--- src/rtl/frame_sync.sv ---
// frame_sync: oversampled optical-line framer with header match and payload bit recovery.
// Define FRAME_SYNC_ERR_CNT_EN to build the saturating header-error counter on err_count.
module frame_sync #(
    parameter int unsigned        OSR          = 4,
    parameter int unsigned        VOTE_THR     = 3,
    parameter int unsigned        HDR_LEN      = 4,
    parameter logic [HDR_LEN-1:0] HDR_PATTERN  = 4'b1100,
    parameter int unsigned        PAYLOAD_BITS = 72
) (
    input  logic        sample_clk,
    input  logic        reset,
    input  logic        signal,
    output logic        bit_data,
    output logic        bit_valid,
    output logic        bit_clk,
    output logic        frame_start,
    output logic        frame_active,
    output logic        frame_done,
    output logic        hdr_err,
    output logic [1:0]  state,
    output logic [15:0] err_count
);

    localparam int unsigned SW   = $clog2(OSR) + 1;
    localparam int unsigned OW   = $clog2(OSR) + 1;
    localparam int unsigned CMAX = (PAYLOAD_BITS > HDR_LEN) ? PAYLOAD_BITS : HDR_LEN;
    localparam int unsigned CW   = $clog2(CMAX) + 1;

    localparam logic [SW-1:0] SLAST = SW'(OSR - 1);
    localparam logic [SW-1:0] HALF  = SW'(OSR / 2);
    localparam logic [OW:0]   THR   = (OW + 1)'(VOTE_THR);
    localparam logic [CW-1:0] HLAST = CW'(HDR_LEN - 1);
    localparam logic [CW-1:0] PLAST = CW'(PAYLOAD_BITS - 1);

    typedef enum logic [1:0] {
        IDLE    = 2'd0,
        HEADER  = 2'd1,
        PAYLOAD = 2'd2,
        GAP     = 2'd3
    } state_t;

    state_t             state_q, state_d;
    logic [SW-1:0]      sidx_q, sidx_d;
    logic [OW-1:0]      ones_q, ones_d;
    logic [CW-1:0]      bcnt_q, bcnt_d;
    logic [HDR_LEN-1:0] hdr_q, hdr_d;
    logic               data_q, data_d;
    logic               valid_q, valid_d;
    logic               start_q, start_d;
    logic               done_q, done_d;
    logic               err_q, err_d;
    logic               vote;
    logic [HDR_LEN-1:0] hdr_shift;

    // The current sample takes part in the vote of the bit it closes.
    assign vote      = ({1'b0, ones_q} + (OW + 1)'(signal)) >= THR;
    assign hdr_shift = {hdr_q[HDR_LEN-2:0], vote};

    always_comb begin
        state_d = state_q;
        sidx_d  = sidx_q;
        ones_d  = ones_q;
        bcnt_d  = bcnt_q;
        hdr_d   = hdr_q;
        data_d  = 1'b0;
        valid_d = 1'b0;
        start_d = 1'b0;
        done_d  = 1'b0;
        err_d   = 1'b0;
        unique case (state_q)
            IDLE: begin
                sidx_d = '0;
                ones_d = '0;
                bcnt_d = '0;
                hdr_d  = '0;
                if (signal) begin
                    state_d = HEADER;
                    sidx_d  = SW'(1);
                    ones_d  = OW'(1);
                end
            end
            HEADER, PAYLOAD: begin
                if (sidx_q == SLAST) begin
                    sidx_d = '0;
                    ones_d = '0;
                    bcnt_d = bcnt_q + CW'(1);
                    if (state_q == HEADER) begin
                        hdr_d = hdr_shift;
                        if (bcnt_q == HLAST) begin
                            bcnt_d = '0;
                            if (hdr_shift == HDR_PATTERN) begin
                                state_d = PAYLOAD;
                                start_d = 1'b1;
                            end else begin
                                state_d = IDLE;
                                err_d   = 1'b1;
                            end
                        end
                    end else begin
                        data_d  = vote;
                        valid_d = 1'b1;
                        if (bcnt_q == PLAST) begin
                            state_d = GAP;
                            done_d  = 1'b1;
                            bcnt_d  = '0;
                        end
                    end
                end else begin
                    sidx_d = sidx_q + SW'(1);
                    ones_d = ones_q + OW'(signal);
                end
            end
            GAP: begin
                // A line stuck high must drop before a new start bit counts.
                if (!signal) begin
                    state_d = IDLE;
                end
            end
            default: state_d = IDLE;
        endcase
    end

    always_ff @(posedge sample_clk or negedge reset) begin
        if (!reset) begin
            state_q <= IDLE;
            sidx_q  <= '0;
            ones_q  <= '0;
            bcnt_q  <= '0;
            hdr_q   <= '0;
            data_q  <= 1'b0;
            valid_q <= 1'b0;
            start_q <= 1'b0;
            done_q  <= 1'b0;
            err_q   <= 1'b0;
        end else begin
            state_q <= state_d;
            sidx_q  <= sidx_d;
            ones_q  <= ones_d;
            bcnt_q  <= bcnt_d;
            hdr_q   <= hdr_d;
            data_q  <= data_d;
            valid_q <= valid_d;
            start_q <= start_d;
            done_q  <= done_d;
            err_q   <= err_d;
        end
    end

`ifdef FRAME_SYNC_ERR_CNT_EN
    logic [15:0] errc_q;

    always_ff @(posedge sample_clk or negedge reset) begin
        if (!reset) begin
            errc_q <= '0;
        end else if (err_d && (errc_q != 16'hFFFF)) begin
            errc_q <= errc_q + 16'd1;
        end
    end

    assign err_count = errc_q;
`else
    assign err_count = 16'd0;
`endif

    assign bit_data     = data_q;
    assign bit_valid    = valid_q;
    assign frame_start  = start_q;
    assign frame_done   = done_q;
    assign hdr_err      = err_q;
    assign state        = state_q;
    assign frame_active = (state_q == PAYLOAD);
    assign bit_clk      = ((state_q == HEADER) || (state_q == PAYLOAD))
                          && (sidx_q < HALF);

endmodule

--- config.mk ---
export PLATFORM = ihp-sg13g2
export DESIGN_NAME = frame_sync
export DESIGN_NICKNAME = d
export VERILOG_FILES = /design/src/rtl/frame_sync.sv
export SDC_FILE = /design/constraint.sdc
export NUM_CORES = 1
export LEC_CHECK = 0
export ABC_AREA = 1
export BUFFER_PORTS_ARGS = -buffer_cell sg13g2_buf_1
export CAP_MARGIN = 20
export CORE_MARGIN = 20
export CORE_UTILIZATION = 51
export DETAILED_ROUTE_END_ITERATION = 10
export PLACE_DENSITY = 0.81
export SYNTH_ARGS = -nofsm -noshare
export SYNTH_HDL_FRONTEND = slang
export SYNTH_SLANG_ARGS = --single-unit
--- constraint.sdc ---
create_clock -name sample_clk -period 1.2 [get_ports sample_clk]
set_input_delay 0.06 -clock sample_clk [delete_from_list [all_inputs] [get_ports sample_clk]]
set_output_delay 0.06 -clock sample_clk [all_outputs]
set_load 0.05 [all_outputs]
==> results.py, run 1 <==
metrics = {
    "outcome": {
        "status": "finished clean",
    },
    "placed_design": {
        "dpl_cell_area_mm2": 0.00239,
        "dp_hpwl_um": 2910,
        "dp_slack_ns": 0.161,
        "gp_congestion": 0.496,
        "port_buffers": 11,
    },
    "clock_tree": {
        "cts_tree": "built",
        "cts_setup_buffers": 0,
        "clk_pin_slew_ns": 0.07,
        "cts-buffers-inserted": 5,
        "cts_buffer_depth": 2,
        "cts-root-buf": "buf_2",
        "clock_latency_ns": 0.20,
        "ctsResizeCount": 0,
        "cts_num_sinks": 24,
        "h-tree-depth": 2,
        "hold_buffers": 0,
    },
    "cells_and_area": {
        "multi_input_area_um2": 860,
        "finalInstanceArea_mm2": 0.00244,
        "fill_cells": 240,
        "drive_above_1_share_pct": 11.5,
        "regArea_mm2": 0.00118,
        "fin_nets": 187,
        "n_antenna_cell": 0,
        "layout.cells.most_common_list": "nand2_1, dfrbpq_1, inv_1, nor2_1, tielo",
        "syn_to_final_growth_pct": 5.91,
        "layout_commonest_cell": "nand2_1",
    },
    "global_routing": {
        "groute.layer.metal2.usage_pct": 11.8,
        "gr-usage-all-layers_pct": 4.69,
        "grt_first_pass_wirelength_um": 5770,
        "grt_antenna_before_repair": 0,
        "grt_max_degree": 9,
        "grt_use_metal3_pct": 7.48,
        "grt_pass1_vias": 1016,
        "gr-total-overflow": 0,
        "top_usage_layer": "Metal2",
        "grt_use_metal4_pct": 0,
    },
    "timing": {
        "hold_ws_ns": 0.110,
        "fmax_mhz": 922,
        "final_max_slew_viol_count": 0,
        "tns_ns": 0,
        "rsz0062_at_grt": "no",
        "finalSetupViolCount": 0,
        "finalHoldViolCount": 0,
        "clock_skew_ns": 0.00767,
        "worst_slack_ns": 0.115,
        "drv_fanout": 0,
        "worstMarginPinSlew_ns": 0.236,
        "maxSlewHeadroom_pct": 90.6,
        "period_needed_ns": 1.08,
        "fin_crit_sh_pct": 90.4,
    },
    "critical_path": {
        "cpMaxStageDelayCell": "dfrbpq_1",
        "critPathBufInv": 2,
        "cp_slowest_stage_delay_ns": 0.27,
        "crit_chain": "xor2_1 -> inv_1 -> nor3_2 -> buf_2",
        "crit_path_start_kind": "flop",
        "rrSetupSlack_ns": 0.12,
        "arrival_ns": 1.02,
        "crit_type": "reg -> out",
        "r2r-start": "state[0]",
        "cp_data_required_time_ns": 1.14,
        "end_kind": "output pin",
        "r2r_cells": 7,
        "r2r_end": "hdr_err",
        "crit_family": "buffers and inverters",
        "path_max_fanout": 7,
    },
    "drt": {
        "drt_iter0_markers": 52,
        "routed_via_density": 5.46,
        "wl_per_cell_um": 19.4,
        "routed_wirelength_um": 3520,
        "drc": 0,
        "drt_pass1_iterations": 4,
        "vias": 993,
        "postRouteAntennaNets": 0,
    },
    "yosys": {
        "synthTopCellsByArea": "dfrbpq_1, nand2_1, nor2_1",
        "ys.warnings.count": 1,
        "synth_top_flop_cell": "dfrbpq_1",
        "yosys.area.top_type": "dfrbpq_1",
        "synth_area_per_cell_um2": 14.0,
        "syn_inst": 164,
        "yosys.cell_types.count": 20,
        "synth_top_area_share_pct": 51.1,
        "ys_seq_area_share_pct": 51.1,
        "synth-seq-cells": 24,
        "synth_area_mm2": 0.00230,
    },
    "die": {
        "die_w_um": 107,
        "placementRows": 17,
        "ios": 28,
        "die_h_um": 107,
        "nWellTaps": 0,
        "dieArea_mm2": 0.0115,
        "initial_utilization_pct": 53.7,
        "core_area_mm2": 0.00429,
    },
    "min_path": {
        "hold_start": "signal",
        "hold_path.class": "in -> reg",
        "hold_end": "ones_q[0]",
        "hold_path_depth": 3,
    },
    "run": {
        "drv_cap": 0,
    },
    "power": {
        "ir_drop_mv": 9.79,
        "power-per-cell-area_mw_per_mm2": 897,
        "p_leak_nw": 124,
    },
}
-- kinds of logic after synthesis --
family                 synth area share (%)
flip-flops                             51.1
XOR/XNOR                              0.630
AND/OR/NAND/NOR                        29.1
other                                 0.315
buffers and inverters                  11.7
AO/OA/AOI/OAI                          7.17
-- how the worst max path moves through the flow --
stage	slack (ns)	startpoint	endpoint	cells after the start
floorplan	0.12	state[0]	bcnt_q[3]	9
global placement	0.20	state[0]	hdr_q[2]	7
detailed placement	0.16	state[0]	hdr_err	7
global route	0.02	state[0]	hdr_err	7
CTS	0.04	state[1]	bit_clk	4
finish	0.12	state[1]	bit_clk	4
-- metal layers --
metal	vias to the layer above	wire length (µm)
Metal5	-	0
Metal1	536	-
Metal4	0	112
Metal2	430	1860
Metal3	27	1550
-- flip-flops by register name, summed over array words and instances (netlist names) --
signal       cells
frame_start      1
hdr_err          1
bit_valid        1
frame_done       1
state            2
sidx_q           3
ones_q           3
hdr_q            3
bcnt_q           8
bit_data         1
-- stage by stage --
step	total power [mW]	instances	utilization, %
after CTS	2.19	182	56.8
final	2.19	182	56.9
after detailed placement	1.96	177	55.8
after global routing	2.31	182	56.9
after global placement	1.94	177	55.8
after floorplan	1.87	179	-
-- worst reg2reg max path, stage delays in order (launching register included) --
cell,delay [ns]
dfrbpq_1,0.24
buf_1,0.16
inv_1,0.07
nor2_1,0.12
inv_1,0.07
nor2_1,0.10
nand3_1,0.11
nor2b_1,0.07
-- where the power goes --
group	switching (mW)	internal [mW]
logic	0.459	0.170
registers	0.0614	1.26
clock network	0.152	0.0833
total	0.672	1.52
-- cells in the mapped netlist (4+ instances only) --
cell type,instances
inv_1,22
nor2_2,8
nand2_1,28
dfrbpq_1,24
buf_1,16
a21oi_1,7
nor2_1,20
nand3_1,7
o21ai_1,6
nor2b_1,4
nand2b_1,4
nor3_1,6
-- final cells by class --
type / instances / area share [%]
Sequential cell: 24 / 48.2
Multi-Input combinational cell: 99 / 35.3
Inverter: 23 / 5.36
Tie cell: 16 / 4.76
Timing Repair Buffer: 15 / 4.54
Clock buffer: 5 / 1.86
(Power assumes the default switching activity.)
==> run 2, diff against run 1 <==
- ABC_AREA: 1 -> not set
- CORE_UTILIZATION: 51 -> 55
- PLACE_DENSITY: 0.81 -> 0.85
==> run 2 against run 1 <==
Cell area up 17%. Die area up 3.6%. Global-route usage up 1.3 points. Cell count up 16%. Via count up 40%. Synthesized cell count up 12%. Register-to-register slack worse by 0.02 ns. Sequential power up 13%. Critical path depth up 2. Largest cell class unchanged. Highest routed layer is now Metal5.
==> results.py, run 2 <==
metrics = {
    "yosys": {
        "synth-seq-cells": 24,
        "synth_top_flop_cell": "dfrbpq_1",
        "synthTopCellsByArea": "dfrbpq_1, buf_1, o21ai_1",
        "synthXorXnorAreaFrac_pct": 0.553,
        "synth-simple-area-share_pct": 26.6,
        "synth_top_area_share_pct": 44.8,
        "synth_comb_area_leader": "simple AND/OR/NAND/NOR gates",
        "yosys.cell_types.count": 29,
        "yosys.area.top_type": "dfrbpq_1",
        "synth-compound-area-share_pct": 16.7,
        "ys_top_cells_by_count": "dfrbpq_1, buf_1, o21ai_1",
        "yosysMostFrequentCell": "dfrbpq_1",
        "synth_area_per_cell_um2": 14.3,
        "ys_seq_area_share_pct": 44.8,
        "synth.mux.area_fraction_pct": 0,
        "synth_area_mm2": 0.00263,
        "syn_inst": 184,
        "ys.warnings.count": 1,
    },
    "min_path": {
        "hold_end": "state[1]",
        "hold_start": "signal",
        "hold_path_depth": 3,
        "hold_path.class": "in -> reg",
    },
    "critical_path": {
        "r2r_cells": 6,
        "r2r_end": "bcnt_q[7]",
        "cp_data_required_time_ns": 1.28,
        "cp_slowest_stage_delay_ns": 0.24,
        "crit_chain": "nand3b_1 -> buf_1 -> buf_1 -> or3_2 -> nand2_1 -> and4_1",
        "rrSetupSlack_ns": 0.09,
        "cpMaxStageDelayCell": "dfrbpq_1",
        "crit_path_start_kind": "flop",
        "r2r-start": "sidx_q[0]",
        "crit_type": "reg -> reg",
        "arrival_ns": 1.19,
        "end_kind": "flop",
        "path_max_fanout": 7,
        "path_common_cell": "buf_1",
        "crit_start": "sidx_q[0]",
    },
    "cells_and_area": {
        "layout.cells.most_common_list": "buf_1, dfrbpq_1, o21ai_1, tielo, nand2_1",
        "layout_commonest_cell": "buf_1",
        "finalInstanceArea_mm2": 0.00285,
        "n_antenna_cell": 0,
        "multi_input_area_mm2": 0.00117,
        "largest_reg_flops": 8,
        "syn_to_final_growth_pct": 8.43,
        "fin_nets": 216,
        "fill_cells": 224,
        "final_core_util_pct": 64.6,
        "top_register": "bcnt_q",
        "drive_above_1_share_pct": 8.53,
        "stdcell_count": 211,
        "regArea_mm2": 0.00118,
    },
    "die": {
        "dieArea_mm2": 0.0119,
        "placementRows": 17,
        "nWellTaps": 0,
        "core_area_mm2": 0.00441,
        "die_h_um": 109,
        "ios": 28,
        "initial_utilization_pct": 59.6,
        "die_w_um": 109,
    },
    "power": {
        "combPwrFrac_pct": 35.5,
        "p_sw_uw": 912,
        "power-per-cell-area_mw_per_mm2": 942,
        "clock_power_share_pct": 8.9,
        "p_leak_nw": 111,
        "ir_drop_mv": 6.06,
        "p_int_mw": 1.77,
        "seqPwrFrac_pct": 55.6,
        "swShare_pct": 34.0,
    },
    "clock_tree": {
        "cts-buffers-inserted": 5,
        "h-tree-depth": 2,
        "hold_buffers": 0,
        "cts_tree": "built",
        "cts_num_sinks": 24,
        "clock_latency_ns": 0.20,
        "cts-root-buf": "buf_2",
        "cts_buffer_depth": 2,
        "clk_pin_slew_ns": 0.07,
    },
    "timing": {
        "finalSetupViolCount": 0,
        "finalHoldViolCount": 0,
        "rsz0062_at_grt": "no",
        "clock_skew_ns": 0.00561,
        "maxSlewHeadroom_pct": 90.3,
        "hold_ws_ns": 0.131,
        "tns_ns": 0,
        "fmax_mhz": 902,
        "period_needed_ns": 1.11,
        "fin_crit_sh_pct": 92.4,
        "final_max_slew_viol_count": 0,
        "worstMarginPinSlew_ns": 0.244,
        "drv_fanout": 0,
    },
    "drt": {
        "dr_wl_metal4_um": 317,
        "metal2Wirelength_um": 2390,
        "drc": 0,
        "drt_iter0_markers": 110,
        "dr_wl_metal3_um": 2250,
        "routed_via_density": 6.61,
        "wl_per_cell_um": 23.7,
        "vias": 1395,
        "postRouteAntennaNets": 0,
        "routed_wirelength_um": 5000,
        "drt_pass1_iterations": 4,
    },
    "global_routing": {
        "grt_antenna_before_repair": 0,
        "grt_first_pass_wirelength_um": 8110,
        "gr-usage-all-layers_pct": 6.01,
        "grt_max_degree": 9,
        "grt_pass1_vias": 1352,
        "gr-total-overflow": 0,
    },
    "placed_design": {
        "dpl_cell_area_mm2": 0.00278,
        "port_buffers": 11,
        "placed_cells": 204,
        "dp_hpwl_um": 3960,
        "gp_congestion": 0.521,
    },
    "outcome": {
        "status": "finished clean",
    },
    "run": {
        "drv_cap": 0,
    },
}
run 2: cell count changes after synthesis, sizes merged, moves of 6 or more:
cell	delta
o21ai	+10
buf	+9
nor2	-15
inv	-9
nand4	+6
a21oi	+6
nand2	-16
run 2: logic make-up after synthesis:
family / after synthesis
AOI/OAI and AO/OA: 43
xor gates and xnor gates: 1
other: 1
and+or+nand+nor: 75
DFF: 24
buffers and inverters: 40
run 2: power by group through the flow:
stage | Combinational, mW | Clock, mW | Sequential, mW
detailed placement | 0.912 | 0 | 1.50
finish | 0.953 | 0.239 | 1.49
global placement | 0.868 | 0 | 1.49
global route | 1.05 | 0.279 | 1.50
floorplan | 0.694 | 0 | 1.50
CTS | 0.923 | 0.255 | 1.48
run 2: worst max-delay path by stage:
| stage | slack, ns | to |
|---|---|---|
| finish | 0.09 | bcnt_q[7] |
| global route | 0.007 | bit_clk |
| CTS | 0.03 | bit_clk |
| detailed placement | 0.09 | bcnt_q[2] |
| global placement | 0.16 | bcnt_q[2] |
| floorplan | -0.0002 | frame_done |
run 2: timing repair:
action                     4_1_cts  5_1_grt
cloned                           0        0
setup buffers                    0        2
pin swaps                        0        1
setup endpoints to repair        1        6
gates resized for setup          2        3
run 2: per-stage QoR:
stage / power [mW] / setup WS, ns
2_1_floorplan: 2.20 / -0.000246
3_3_place_gp: 2.36 / 0.156
3_5_place_dp: 2.42 / 0.0917
4_1_cts: 2.66 / 0.0297
5_1_grt: 2.83 / 0.00713
6_report: 2.68 / 0.0917
run 2: layer usage:
layer   vias up  track usage [%]  part of all wire [%]
Metal1      688                -                     -
Metal2      636             14.5                    48
Metal3       69             10.1                    45
Metal4        2                0                   6.3
Metal5        -                0                  0.84
run 2: layout make-up:
cell class              instances  area share [%]
tie cells                      16            4.08
inverters                      14            2.68
repair buffers                 33            9.36
flip-flops and latches         24            41.3
clock buffers                   5            1.59
multi-input cells             119            41.0
run 2: worst max-delay path, delay by kind of cell (launching register included):
| family | cells | cell delay (ns) |
|---|---|---|
| buffers and inverters | 2 | 0.22 |
| flip-flops | 1 | 0.24 |
| AND/OR/NAND/NOR | 4 | 0.54 |
==> run 3, diff against run 2 <==
- CTS_CLUSTER_DIAMETER: not set -> 30
- PLACE_DENSITY: 0.85 -> 0.8
==> run 3 against run 2 <==
Setup slack barely moved. Flip-flop and latch count did not move. Combinational power rose by 3.0%. Die area did not move. Cell area rose by 0.19%. Largest cell class is now multi-input combinational cells.
==> results.py, run 3 (same netlist as run 2, synthesis figures left out) <==
metrics = {
    "timing": {
        "finalHoldViolCount": 0,
        "fin_crit_sh_pct": 92.4,
        "fmax_mhz": 902,
        "final_max_slew_viol_count": 0,
        "maxSlewHeadroom_pct": 90.8,
        "worst_slack_ns": 0.0917,
        "period_needed_ns": 1.11,
        "hold_ws_ns": 0.132,
        "rsz0062_at_grt": "no",
        "drv_fanout": 0,
        "clock_skew_ns": 0.00977,
        "finalSetupViolCount": 0,
        "worstMarginPinSlew_ns": 0.230,
        "tns_ns": 0,
    },
    "critical_path": {
        "rrSetupSlack_ns": 0.10,
        "r2r_end": "bcnt_q[6]",
        "end_kind": "output pin",
        "crit_start": "state[1]",
        "r2r_cells": 4,
        "arrival_ns": 1.05,
        "crit_type": "reg -> out",
        "critPathCapture": "bit_clk",
        "path_max_fanout": 7,
        "r2r-start": "bcnt_q[1]",
        "crit_path_start_kind": "flop",
        "cp_data_required_time_ns": 1.14,
    },
    "power": {
        "p_leak_nw": 110,
        "ir_drop_mv": 5.50,
        "power-per-cell-area_mw_per_mm2": 947,
    },
    "cells_and_area": {
        "layout_commonest_cell": "buf_1",
        "layout.cells.most_common_list": "buf_1, dfrbpq_1, o21ai_1, tielo, nand2_1",
        "largest_reg_flops": 8,
        "drive_above_1_share_pct": 7.58,
        "syn_to_final_growth_pct": 8.63,
        "top_register": "bcnt_q",
        "finalInstanceArea_mm2": 0.00285,
        "stdcell_count": 211,
        "fin_nets": 216,
        "n_antenna_cell": 0,
    },
    "global_routing": {
        "gr-usage-all-layers_pct": 6.12,
        "grt_first_pass_wirelength_um": 8320,
        "grt_pass1_vias": 1365,
        "gr-total-overflow": 0,
        "grt_max_degree": 9,
        "grt_antenna_before_repair": 0,
    },
    "drt": {
        "routed_wirelength_um": 5010,
        "drt_pass1_iterations": 4,
        "routed_via_density": 6.44,
        "drc": 0,
        "vias": 1359,
        "postRouteAntennaNets": 0,
        "wl_per_cell_um": 23.8,
        "drt_iter0_markers": 158,
    },
    "placed_design": {
        "dpl_cell_area_mm2": 0.00278,
        "gp_congestion": 0.525,
        "dp_slack_ns": 0.0763,
        "placed_cells": 205,
        "port_buffers": 11,
        "dp_hpwl_um": 3940,
    },
    "clock_tree": {
        "cts-root-buf": "buf_2",
        "hold_buffers": 0,
        "cts_buffer_depth": 2,
        "cts-buffers-inserted": 5,
        "cts_num_sinks": 24,
        "clock_latency_ns": 0.20,
        "cts_tree": "built",
        "clk_pin_slew_ns": 0.07,
        "h-tree-depth": 2,
    },
    "die": {
        "placementRows": 17,
        "die_h_um": 109,
        "nWellTaps": 0,
        "ios": 28,
        "dieArea_mm2": 0.0119,
        "initial_utilization_pct": 59.6,
        "die_w_um": 109,
        "core_area_mm2": 0.00441,
    },
    "outcome": {
        "status": "finished clean",
    },
    "run": {
        "drv_cap": 0,
    },
    "min_path": {
        "hold_path.class": "in -> async",
    },
}
==> run 3: changes by cell type in the layout (fill, tap and decap cells not counted) <==
cell	previous run	this run
nor4_2	0	1
dfrbpq_2	1	0
buf_2	11	9
dfrbpq_1	23	24
buf_1	26	28
nor4_1	3	2
==> run 3: area by class of cell <==
type,count,area [µm²]
fillers,222,1560
flip-flops and latches,24,1180
multi-input cells,119,1180
inverters,14,76.2
tie cells,16,116
clock buffers,5,45.4
repair buffers,33,263
==> run 3: metal layers <==
metal   vias up  wire length [µm]  global-route usage [%]
Metal5        -                 0                       0
Metal2      616              2530                    15.4
Metal1      685                 -                       -
Metal4        0               285                   0.440
Metal3       58              2200                    9.40
==> run 3: report_power, final <==
| group | switching (mW) | internal [mW] | total [mW] |
|---|---|---|---|
| logic | 0.642 | 0.340 | 0.982 |
| clock network | 0.158 | 0.0836 | 0.241 |
| registers | 0.135 | 1.35 | 1.48 |
| total | 0.935 | 1.77 | 2.70 |
==> run 3: how the worst min path moves through the flow <==
stage	startpoint	endpoint	slack [ns]	depth (start not counted)
6_report	reset	ones_q[1]	0.13	1
5_1_grt	signal	ones_q[0]	0.11	2
4_1_cts	signal	ones_q[0]	0.13	2
3_5_place_dp	sidx_q[2]	sidx_q[2]	0.30	2
3_3_place_gp	sidx_q[2]	sidx_q[2]	0.29	2
2_1_floorplan	reset	bcnt_q[0]	0.16	0
==> run 3: stage by stage <==
step | total power [mW] | util [%]
finish | 2.70 | 64.7
global route | 2.85 | 64.7
global placement | 2.37 | 63.1
floorplan | 2.20 | -
CTS | 2.66 | 64.1
detailed placement | 2.43 | 63.1
==> run 3: critical path, stage by stage, from the launching register on <==
cell      delay, ns
dfrbpq_1       0.26
buf_1          0.20
xnor2_1        0.13
nor3_2         0.10
buf_2          0.17
==> run 3: what timing repair did <==
item,CTS,global route
gates resized for setup,0,5
setup endpoints to repair,0,11
setup buffers,0,1
